<file path="src/rtl/seg_scan_pkg.sv">
// ============================================================================
// seg_scan_pkg : scan-FSM state codes and 7-segment patterns (bit 0 = seg a)
// Revision     : 1.0
// ============================================================================
`default_nettype none

package seg_scan_pkg;

  typedef logic [1:0] state_t;

  localparam state_t S_D0 = 2'd0;
  localparam state_t S_G0 = 2'd1;
  localparam state_t S_D1 = 2'd2;
  localparam state_t S_G1 = 2'd3;

  // Literal MSB lands on index 0, so each pattern reads a..g left to right.
  typedef logic [0:6] seg_t;

  localparam seg_t SEG_BLANK = 7'b0000000;
  localparam seg_t SEG_DASH  = 7'b0000001;
  localparam seg_t SEG_0     = 7'b1111110;
  localparam seg_t SEG_1     = 7'b0110000;
  localparam seg_t SEG_2     = 7'b1101101;
  localparam seg_t SEG_3     = 7'b1111001;
  localparam seg_t SEG_4     = 7'b0110011;
  localparam seg_t SEG_5     = 7'b1011011;
  localparam seg_t SEG_6     = 7'b1011111;
  localparam seg_t SEG_7     = 7'b1110000;
  localparam seg_t SEG_8     = 7'b1111111;
  localparam seg_t SEG_9     = 7'b1111011;

endpackage

`default_nettype wire

</file>
<file path="src/rtl/seg_scan_driver_bcd_to_seg.sv">
// ============================================================================
// bcd_to_seg : combinational BCD to 7-segment decoder, codes above 9 -> dash
// Revision   : 1.0
// ============================================================================
`default_nettype none

module bcd_to_seg
  import seg_scan_pkg::*;
(
  input  logic [3:0] bcd_i,
  output logic [0:6] seg_o
);

  always_comb begin
    case (bcd_i)
      4'd0:    seg_o = SEG_0;
      4'd1:    seg_o = SEG_1;
      4'd2:    seg_o = SEG_2;
      4'd3:    seg_o = SEG_3;
      4'd4:    seg_o = SEG_4;
      4'd5:    seg_o = SEG_5;
      4'd6:    seg_o = SEG_6;
      4'd7:    seg_o = SEG_7;
      4'd8:    seg_o = SEG_8;
      4'd9:    seg_o = SEG_9;
      default: seg_o = SEG_DASH;
    endcase
  end

endmodule

`default_nettype wire

</file>
<file path="src/rtl/seg_scan_driver.sv">
// ============================================================================
// seg_scan_driver : two-digit multiplexed 7-segment scanner with per-frame
//                   digit snapshot. Option macro: LEADING_ZERO_BLANK_EN.
// Revision        : 1.0
// ============================================================================
`default_nettype none

module seg_scan_driver
  import seg_scan_pkg::*;
#(
  parameter int DWELL = 50000,
  parameter int GAP   = 500
) (
  input  logic       clk,
  input  logic       reset,
  input  logic [3:0] units,
  input  logic [3:0] tens,
  output logic [0:6] seg,
  output logic [1:0] an,
  output logic       frame_start
);

  localparam int     c_MAXV   = (DWELL > GAP) ? DWELL : GAP;
  localparam int     CNT_W    = (c_MAXV > 1) ? $clog2(c_MAXV) : 1;
  localparam bit     c_HAS_GAP = (GAP > 0);
  localparam logic [CNT_W-1:0] c_DWELL_LAST = CNT_W'(DWELL - 1);
  localparam logic [CNT_W-1:0] c_GAP_LAST   = c_HAS_GAP ? CNT_W'(GAP - 1) : '0;
  // Without gaps the reset state is the tens slot, held dark until it ends.
  localparam state_t c_RESET_STATE = c_HAS_GAP ? S_G1 : S_D1;

  state_t           state_q, state_d;
  logic [CNT_W-1:0] cnt_q, cnt_d;
  logic [3:0]       units_q, units_d, tens_q, tens_d;
  seg_t             seg_d;
  logic [1:0]       an_d;
  logic             fs_d;
  logic             state_chg, enter_d0;
  logic [3:0]       dec_in;
  seg_t             dec_out;

  bcd_to_seg u_dec (
    .bcd_i (dec_in),
    .seg_o (dec_out)
  );

  always_comb begin
    state_d = state_q;
    case (state_q)
      S_D0:    if (cnt_q == c_DWELL_LAST) state_d = c_HAS_GAP ? S_G0 : S_D1;
      S_G0:    if (cnt_q == c_GAP_LAST)   state_d = S_D1;
      S_D1:    if (cnt_q == c_DWELL_LAST) state_d = c_HAS_GAP ? S_G1 : S_D0;
      default: if (cnt_q == c_GAP_LAST)   state_d = S_D0;
    endcase

    state_chg = (state_d != state_q);
    enter_d0  = state_chg && (state_d == S_D0);
    cnt_d     = state_chg ? '0 : cnt_q + 1'b1;
    units_d   = enter_d0 ? units : units_q;
    tens_d    = enter_d0 ? tens  : tens_q;
    dec_in    = (state_d == S_D0) ? units_d : tens_d;
    fs_d      = enter_d0;

    // Outputs are constant within a state, so they only reload on transitions.
    seg_d = seg;
    an_d  = an;
    if (state_chg) begin
      case (state_d)
        S_D0: begin
          an_d  = 2'b01;
          seg_d = dec_out;
        end
        S_D1: begin
          an_d  = 2'b10;
          seg_d = dec_out;
`ifdef LEADING_ZERO_BLANK_EN
          if (tens_d == 4'd0) begin
            an_d  = 2'b00;
            seg_d = SEG_BLANK;
          end
`endif
        end
        default: begin
          an_d  = 2'b00;
          seg_d = SEG_BLANK;
        end
      endcase
    end
  end

  always_ff @(posedge clk or posedge reset) begin
    if (reset) begin
      state_q     <= c_RESET_STATE;
      cnt_q       <= '0;
      units_q     <= 4'd0;
      tens_q      <= 4'd0;
      seg         <= SEG_BLANK;
      an          <= 2'b00;
      frame_start <= 1'b0;
    end else begin
      state_q     <= state_d;
      cnt_q       <= cnt_d;
      units_q     <= units_d;
      tens_q      <= tens_d;
      seg         <= seg_d;
      an          <= an_d;
      frame_start <= fs_d;
    end
  end

endmodule

`default_nettype wire

</file>
<file path="config.mk">
export PLATFORM = ihp-sg13g2
export DESIGN_NAME = seg_scan_driver
export DESIGN_NICKNAME = d
export VERILOG_FILES = /design/src/rtl/seg_scan_pkg.sv /design/src/rtl/seg_scan_driver_bcd_to_seg.sv /design/src/rtl/seg_scan_driver.sv
export SDC_FILE = /design/constraint.sdc
export NUM_CORES = 1
export LEC_CHECK = 0
export BUFFER_PORTS_ARGS = -buffer_cell sg13g2_buf_2
export CAP_MARGIN = 20
export CORE_UTILIZATION = 35
export CTS_CLUSTER_SIZE = 5
export DETAILED_ROUTE_END_ITERATION = 12
export PLACE_DENSITY = 0.61
export SKIP_CTS_REPAIR_TIMING = 1
export SLEW_MARGIN = 30
export SYNTH_ARGS = -nofsm -noshare
export SYNTH_HDL_FRONTEND = slang
export SYNTH_SLANG_ARGS = --single-unit
</file>
<file path="constraint.sdc">
create_clock -name clk -period 2.8 [get_ports clk]
set_input_delay 0.56 -clock clk [delete_from_list [all_inputs] [get_ports clk]]
set_output_delay 0.56 -clock clk [all_outputs]
set_load 0.01 [all_outputs]
</file>
==> reports/qor.yml, run 1 <==
drt_iter0_markers: 35
antenna_found_initial: 0
drive_above_1_share_pct: 12.8
cap_violations: 0
r2r-start: "cnt_q[0]"
cts_buffers: 9
r2r-end: "seg[4]"
power_uw: 924
avgSynthCellArea_um2: 17.1
initial_core_util_pct: 36.9
globalplace.congestion: 0.439
synth_top_area_share_pct: 51.2
multi_input_area_mm2: 0.00152
syn_nets: 212
cts_buffer_depth: 2
crit_type: "flip-flop to flip-flop"
grt_overflow_total: 0
clk_pin_slew_ps: 40
synth_warnings: 1
path_max_fanout: 8
vias: 1444
seqCellArea_mm2: 0.00176
p_per_area_mw_per_mm2: 246
hold_ws_ps: 283
r2r_cells: 9
nNetsFinal: 243
whs_path_depth: 2
finalCritPeriodShare_pct: 75.3
area_delta_synth_final_pct: 9.05
synth.top_cells.by_count: "dfrbpq_1 (36), nor2_1 (25), nand2_1 (14)"
dpl_cell_area_mm2: 0.00361
cp.arrival_ps: 2210
setup_viol: 0
vdd_drop_max_mv: 1.49
dp_hpwl_mm: 4.18
clkLatencyLatePin_ps: 230
holdPathEnd: "seg[2]"
relSlewSlack_pct: 79.7
grt_start_max_net_pins: 9
io_buffers: 19
post-route-util_pct: 40.2
grt_first_pass_wirelength_mm: 9.11
cts.sinks: 36
tritoncts: "done"
fin_setup_tns_ps: 0
rrSetupSlack_ps: 690
min_from: "seg[2]"
detail_route.vias_per_cell: 6.14
critical_path.startpoint_type: "flip-flop"
totalWireLength_mm: 5.54
ant_nets: 0
grt_use_total_pct: 4.70
skew_ps: 6.54
ys_types: 27
yosysMostFrequentCell: "dfrbpq_1"
die_h_um: 134
drtPass1Iterations: 4
crit_path_max_incr_delay_ps: 320
hold_path_class: "flip-flop to flip-flop"
crit_path_top_delay_cell: "or3_1"
die_w_um: 134
final_max_slew_viol_count: 0
period_needed_ps: 2110
fp-row-count: 25
rsz0062_at_grt: "no"
outcome: "finished clean"
fanout_violations: 0
fin_area_mm2: 0.00376
drc: 0
max_freq_mhz: 474
tap-cell-count: 0
cp-end-kind: "flip-flop"
synth_top_cells_by_area: "dfrbpq_1 (51%), mux2_1 (5.3%), nor2_1 (5.3%), xor2_1 (5.1%), o21ai_1 (3.2%)"
synthFlopType: "dfrbpq_1"
cp_data_required_time_ps: 2900
ios: 20
htreeDepth: 3
fill_cells: 609
tightest_slew_ps: 509
p_leak_nw: 357
startpoint: "cnt_q[0]"
yosysSeqAreaShare_pct: 51.2
hold_violations: 0
root_buffer: "buf_4"
grt_pass1_vias: 1535
syn_area_mm2: 0.00345
antenna_cells: 0
yosysTopAreaCell: "dfrbpq_1"
core_mm2: 0.00934
crit_chain: "and4_1 -> nand3_1 -> or3_1 -> a221oi_1 -> mux2_1 -> buf_1 -> nand2b_1 -> nand4_1 -> o21ai_1"
synth_cells: 202
wl_per_cell_um: 23.6
fp.dieArea_mm2: 0.0180
ys_seq_elements: 36
-- critical path, delay by kind of cell, from the launching register on --
family / cells / cell delay (ps)
AO/OA/AOI/OAI: 2 / 270
multiplexers: 1 / 180
buffers and inverters: 1 / 150
AND/OR/NAND/NOR: 5 / 1160
flip-flops: 1 / 230
-- cells by family after synthesis --
logic type      Yosys count  synth area share, %
flops                    36                 51.2
mux                      11                 5.84
buf+inv                  22                 4.68
compound gates           25                 7.16
xor+xnor                 18                 7.58
simple gates             90                 23.6
-- flip-flops by register name, indices dropped and copies added, names as in the netlist --
| signal | count |
|---|---|
| units_q | 4 |
| frame_start | 1 |
| tens_q | 4 |
| an | 2 |
| cnt_q | 16 |
| seg | 7 |
| state_q | 2 |
-- routing by layer --
metal / global-route usage (%) / routed length, um / vias up
Metal3: 7.53 / 2400 / 6
Metal4: 0 / 26 / 0
Metal5: 0 / 0 / -
Metal1: - / - / 789
Metal2: 11.7 / 3110 / 649
-- power by group --
group          switching [mW]  internal, mW
clock                   0.118         0.122
sequential                  0         0.670
combinational         0.00951       0.00484
total                   0.127         0.796
-- stage by stage --
| stage | worst slack, ps | instances |
|---|---|---|
| 3_5_place_dp | 717 | 222 |
| 3_3_place_gp | 725 | 222 |
| 6_report | 692 | 235 |
| 5_1_grt | 511 | 235 |
| 2_1_floorplan | 1100 | 202 |
| 4_1_cts | 705 | 235 |
-- layout by cell type (no fill, tap or decap), types with 6 or more instances in the layout --
| cell | n |
|---|---|
| a21oi_1 | 8 |
| dfrbpq_1 | 36 |
| nor4_1 | 8 |
| nand2_1 | 14 |
| xor2_1 | 12 |
| nor2_1 | 25 |
| buf_4 | 9 |
| nand3_1 | 11 |
| mux2_1 | 10 |
| buf_1 | 13 |
| buf_2 | 19 |
| inv_1 | 14 |
| xnor2_1 | 6 |
| o21ai_1 | 12 |
| and2_1 | 8 |
-- cell type report --
cell class | instances | area share [%]
clock buffer | 9 | 3.47
inverter | 10 | 1.45
clock inverter | 4 | 0.579
timing repair buffer | 32 | 7.09
sequential | 36 | 46.9
multi-input combinational | 144 | 40.5
-- how the worst max path moves through the flow --
stage	end	slack, ps	cells past startpoint
final	seg[4]	690	9
after global placement	seg[0]	730	9
after floorplan	seg[3]	1100	9
after detailed placement	seg[4]	720	9
after global routing	seg[4]	510	9
after CTS	seg[4]	700	9
(Power assumes the default switching activity.)
==> run 2, diff against run 1 <==
- clock period: 2.8 -> 1.95 ns (I/O delays scaled with it)
==> reports/qor.yml, run 2 (synthesis gave the netlist of run 1 again) <==
outcome: "finished clean"
die_h_um: 134  # unchanged
clkLatencyLatePin_ps: 230  # about the same
totalWireLength_mm: 5.74  # +3.6%
reg.largest.list: "cnt_q: 16 flops, seg: 7 flops"
tritoncts: "done"
fin_setup_tns_ps: 0  # unchanged
tap-cell-count: 0  # unchanged
vdd_drop_max_mv: 1.97  # +33%
fp.dieArea_mm2: 0.0180  # unchanged
wl_per_cell_um: 23.8  # +1.0%
hold_path_class: "flip-flop to flip-flop"
vias: 1479  # +2.4%
fill_cells: 610  # +0.16%
skew_ps: 7.24  # +0.708 ps
grt_overflow_total: 0  # unchanged
dp_hpwl_mm: 4.33  # +3.7%
io_buffers: 19  # unchanged
crit_path_max_incr_delay_ps: 270  # -50 ps
grt_use_total_pct: 4.89  # +0.19 points
pre_cts_slack_ps: 122  # -595 ps
initial_core_util_pct: 36.9  # unchanged
detail_route.vias_per_cell: 6.14  # -0.13%
grt_start_max_net_pins: 9  # unchanged
antenna_found_initial: 0  # unchanged
cts_buffers: 9  # unchanged
die_w_um: 134  # unchanged
htreeDepth: 3  # unchanged
cpMostUsedCell: "or4_1"
largest_reg_flops: 16  # unchanged
final_max_slew_viol_count: 0  # unchanged
setup_slack_ps: 162  # -531 ps
post-route-util_pct: 40.7  # +0.49 points
drtPass1Iterations: 4  # unchanged
globalplace.congestion: 0.438  # about the same
crit_type: "flip-flop to flip-flop"
cp.arrival_ps: 1880  # -330 ps
drc: 0  # unchanged
critical_path.startpoint_type: "flip-flop"
fp-row-count: 25  # unchanged
top_register: "cnt_q"
most-common-layout-cells: "dfrbpq_1 (36), nor2_1 (25), buf_2 (20)"
cp_data_required_time_ps: 2040  # -860 ps
cts.sinks: 36  # unchanged
nNetsFinal: 249  # +2.5%
fanout_violations: 0  # unchanged
relSlewSlack_pct: 88.9  # +9.2 points
hold_violations: 0  # unchanged
cts_buffer_depth: 2  # unchanged
rsz0062_at_grt: "no"
cp-end-kind: "flip-flop"
root_buffer: "buf_4"
drive_above_1_share_pct: 12.9  # +0.097 points
area_delta_synth_final_pct: 10.4
ant_nets: 0  # unchanged
antenna_cells: 0  # unchanged
grt_first_pass_wirelength_mm: 9.58  # +5.2%
ios: 20  # unchanged
p_leak_nw: 355  # -0.36%
crit_path_top_delay_cell: "or4_1"
tightest_slew_ps: 278  # -231 ps
finalCritPeriodShare_pct: 91.7  # +16 points
final_common_cell: "dfrbpq_1"
cap_violations: 0  # unchanged
clk_pin_slew_ps: 40  # about the same
crit_chain: "or4_1 -> or4_1 -> nor4_2 -> buf_2 -> mux2_1 -> mux2_2 -> nand2b_1 -> nand4_1 -> o21ai_1"
drt_iter0_markers: 54  # +54%
period_needed_ps: 1790  # -319 ps
path_max_fanout: 7  # -1
setup_viol: 0  # unchanged
grt_pass1_vias: 1623  # +5.7%
max_freq_mhz: 559  # +18%
p_per_area_mw_per_mm2: 350  # +42%
core_mm2: 0.00934  # unchanged
run 2: changes by cell type in the layout (fill, tap and decap cells not counted), sizes merged:
cell	previous run	this run
buf	41	47
run 2: routing by layer:
metal / GRT usage (%) / vias to the layer above / wire length, um
Metal5: 0 / - / 0
Metal4: 0 / 0 / 67
Metal3: 8.24 / 20 / 2570
Metal2: 11.7 / 660 / 3100
Metal1: - / 799 / -
run 2: cell type report:
| class | instances | area, um2 | share of cell area (%) |
|---|---|---|---|
| sequential | 36 | 1760 | 46.4 |
| multi-input combinational | 144 | 1520 | 40.0 |
| timing repair buffer | 38 | 312 | 8.20 |
| clock buffer | 9 | 131 | 3.43 |
| inverter | 10 | 54.4 | 1.43 |
| clock inverter | 4 | 21.8 | 0.572 |
run 2: through the flow:
step / total power, mW / instance area [um2] / hold WS [ps] / cells
2_1_floorplan: 0.981 / 3450 / 266 / 202
3_3_place_gp: 0.994 / 3640 / 273 / 227
3_5_place_dp: 0.994 / 3640 / 276 / 227
4_1_cts: 1.34 / 3800 / 288 / 240
5_1_grt: 1.38 / 3800 / 305 / 241
6_report: 1.33 / 3800 / 286 / 241
run 2: where the power goes:
part | internal (mW) | switching [mW]
clock network | 0.175 | 0.173
logic | 0.00695 | 0.0141
registers | 0.961 | 0
run 2: worst max-delay path, delay by kind of cell, from the launching register on:
kind | cells | cell delay (ps)
simple gates | 5 | 860
mux | 2 | 350
flops | 1 | 210
buf+inv | 1 | 150
compound gates | 1 | 70
run 2: worst paths after layout:
path	slack (ps)	from	cells after the start	end
setup / recovery	160	cnt_q[2]	9	seg[4]
hold / removal	290	seg[2]	2	seg[2]
setup reg to reg	160	cnt_q[2]	9	seg[4]
hold reg to reg	290	seg[2]	2	seg[2]
max in group asynchronous	1050	reset	4	an[1]
min in group asynchronous	460	reset	2	tens_q[2]
==> run 3, diff against run 2 <==
- SYNTH_HIERARCHICAL: default -> 1
- TNS_END_PERCENT: default -> 20
==> reports/qor.yml, run 3 <==
post-route-util_pct: 40.5  # -0.23 points
crit_type: "flip-flop to flip-flop"
cp-end-kind: "flip-flop"
r2r-start: "cnt_q[15]"
initial_core_util_pct: 36.4  # -0.46 points
synthFlopType: "dfrbpq_1"
hold_ws_ps: 290  # +3.65 ps
synth.top_cells.by_count: "dfrbpq_1 (36), nor2_1 (22), nand2_1 (17)"
synth_top_cells_by_area: "dfrbpq_1 (53%), mux2_1 (6.5%), mux2_2 (4.8%), nor2_1 (4.8%), xor2_1 (3.9%)"
globalplace.congestion: 0.465  # +6.1%
cp.arrival_ps: 1910  # +30 ps
period_needed_ps: 1820  # +27.2 ps
totalWireLength_mm: 5.04  # -12%
critical_path.startpoint_type: "flip-flop"
dp_hpwl_mm: 3.86  # -11%
final_common_cell: "dfrbpq_1"
avgSynthCellArea_um2: 18.7  # +9.8%
path_max_fanout: 8  # +1
cts_buffer_depth: 2  # unchanged
dpl_cell_area_mm2: 0.00355  # -2.6%
area_delta_synth_final_pct: 11.1
fin_setup_tns_ps: 0  # unchanged
synth_cells: 179  # -11%
grt_first_pass_wirelength_mm: 8.22  # -14%
fin_area_mm2: 0.00373  # -2.0%
largest_reg_flops: 16  # unchanged
setup_viol: 0  # unchanged
clk_pin_slew_ps: 40  # about the same
synth_warnings: 4  # +3
ys_types: 29  # +7.4%
finalCritPeriodShare_pct: 93.1  # +1.4 points
grt_use_total_pct: 4.29  # -0.60 points
skew_ps: 3.11  # -4.13 ps
rsz0062_at_grt: "no"
synth_top_area_share_pct: 52.6  # +1.4 points
ios: 20  # unchanged
drive_above_1_share_pct: 21.5  # +8.7 points
yosysTopAreaCell: "dfrbpq_1"
tritoncts: "done"
pre_cts_slack_ps: 76.9  # -44.8 ps
fp-row-count: 25  # unchanged
io_buffers: 19  # unchanged
yosysSeqAreaShare_pct: 52.6  # +1.4 points
detail_route.vias_per_cell: 5.93  # -3.3%
grt_start_max_net_pins: 9  # unchanged
p_leak_nw: 356  # +0.17%
p_per_area_mw_per_mm2: 368  # +5.1%
wl_per_cell_um: 22.6  # -5.1%
synth_compound_area_share_pct: 4.76  # -2.4 points
cp_data_required_time_ps: 2050  # about the same
tightest_slew_ps: 366  # +88.1 ps
yosysMostFrequentCell: "dfrbpq_1"
outcome: "finished clean"
grt_overflow_total: 0  # unchanged
grt_pass1_vias: 1419  # -13%
cap_violations: 0  # unchanged
ant_nets: 0  # unchanged
nNetsFinal: 231  # -7.2%
vdd_drop_max_mv: 3.55  # +80%
die_w_um: 133  # -1.0%
fanout_violations: 0  # unchanged
relSlewSlack_pct: 85.4  # -3.5 points
htreeDepth: 3  # unchanged
reg.largest.list: "cnt_q: 16 flops, seg: 7 flops"
synth_comb_area_leader: "simple AND/OR/NAND/NOR gates"
top_register: "cnt_q"
syn_area_mm2: 0.00335  # -2.7%
antenna_found_initial: 0  # unchanged
max_freq_mhz: 551  # -1.5%
root_buffer: "buf_4"
setup_slack_ps: 134  # -27.2 ps
die_h_um: 133  # -1.0%
final_max_slew_viol_count: 0  # unchanged
cts_buffers: 9  # unchanged
drt_iter0_markers: 65  # +20%
startpoint: "cnt_q[15]"
fp.dieArea_mm2: 0.0177  # -2.0%
tap-cell-count: 0  # unchanged
drtPass1Iterations: 4  # unchanged
vias: 1323  # -11%
drc: 0  # unchanged
synth-xor-area-share_pct: 6.92  # -0.66 points
antenna_cells: 0  # unchanged
clkLatencyLatePin_ps: 230  # about the same
hold_path_class: "flip-flop to flip-flop"
core_mm2: 0.00921  # -1.5%
min_from: "cnt_q[1]"
ys_seq_elements: 36  # unchanged
yosys.area_share.simple_pct: 19.3  # -4.3 points
syn_nets: 189  # -11%
synthMuxAreaShare_pct: 11.2  # +5.4 points
hold_violations: 0  # unchanged
most-common-layout-cells: "dfrbpq_1 (36), nor2_1 (22), buf_2 (20)"
cts.sinks: 36  # unchanged
==> run 3: changes by cell type after synthesis, sizes merged, moves of 3 or more <==
cell    previous run  this run
mux2              11        20
buf               12         5
nor4               9         3
a21oi              8         4
and2               8         4
nand3             11         7
nor3               5         1
a221oi             3         0
and4               3         0
inv               10        13
nand2             14        17
nor2              25        22
nor2b              1         4
xor2              12         9
==> run 3: where the power goes <==
| group | switching, mW | total (mW) | internal, mW |
|---|---|---|---|
| Sequential | 0.00253 | 0.973 | 0.970 |
| Clock | 0.173 | 0.348 | 0.175 |
| Combinational | 0.0253 | 0.0504 | 0.0250 |
| Total | 0.201 | 1.37 | 1.17 |
==> run 3: worst paths after layout <==
kind                            cells past startpoint  slack (ps)        end
max in group asynchronous                           4        1030  cnt_q[10]
min in group asynchronous                           2         470  tens_q[0]
worst max register to register                     11         130     seg[3]
worst max-delay path                               11         130     seg[3]
worst min-delay path                                1         290   cnt_q[1]
worst min register to register                      1         290   cnt_q[1]
==> run 3: kinds of logic (layout without fill, tap and decap cells) <==
family | count (synthesis) | in the layout
buffers and inverters | 18 | 62
flip-flops | 36 | 36
AND/OR/NAND/NOR | 72 | 72
XOR/XNOR | 16 | 16
AO/OA/AOI/OAI | 17 | 17
multiplexers | 20 | 20
==> run 3: worst max-delay path, cell delays in order, from the launching register on <==
cell and delay (ps):
dfrbpq_1 200, or4_1 200, or4_1 220, or4_1 200, buf_4 120, mux2_2 150
mux2_2 170, nor2b_2 110, a22oi_1 100, and3_1 140, nand2_1 50, o21ai_1 40
==> run 3: per-layer routing <==
layer / global-route usage [%] / up-vias / routed length (um)
Metal1: - / 723 / -
Metal2: 10.1 / 592 / 2580
Metal3: 7.36 / 8 / 2410
Metal4: 0 / 0 / 47
Metal5: 0 / - / 0
==> run 3: metrics by stage <==
step                      power (mW)  instances
after floorplan                 1.02        179
after global routing            1.41        223
after detailed placement        1.03        209
after global placement          1.03        209
final                           1.37        223
after CTS                       1.38        222
==> run 3: area by class of cell <==
type,instances,area (um2)
clock inverter,4,21.8
fill,588,5480
multi-input combinational,125,1420
clock buffer,9,131
timing repair buffer,36,319
inverter,13,70.8
sequential,36,1760
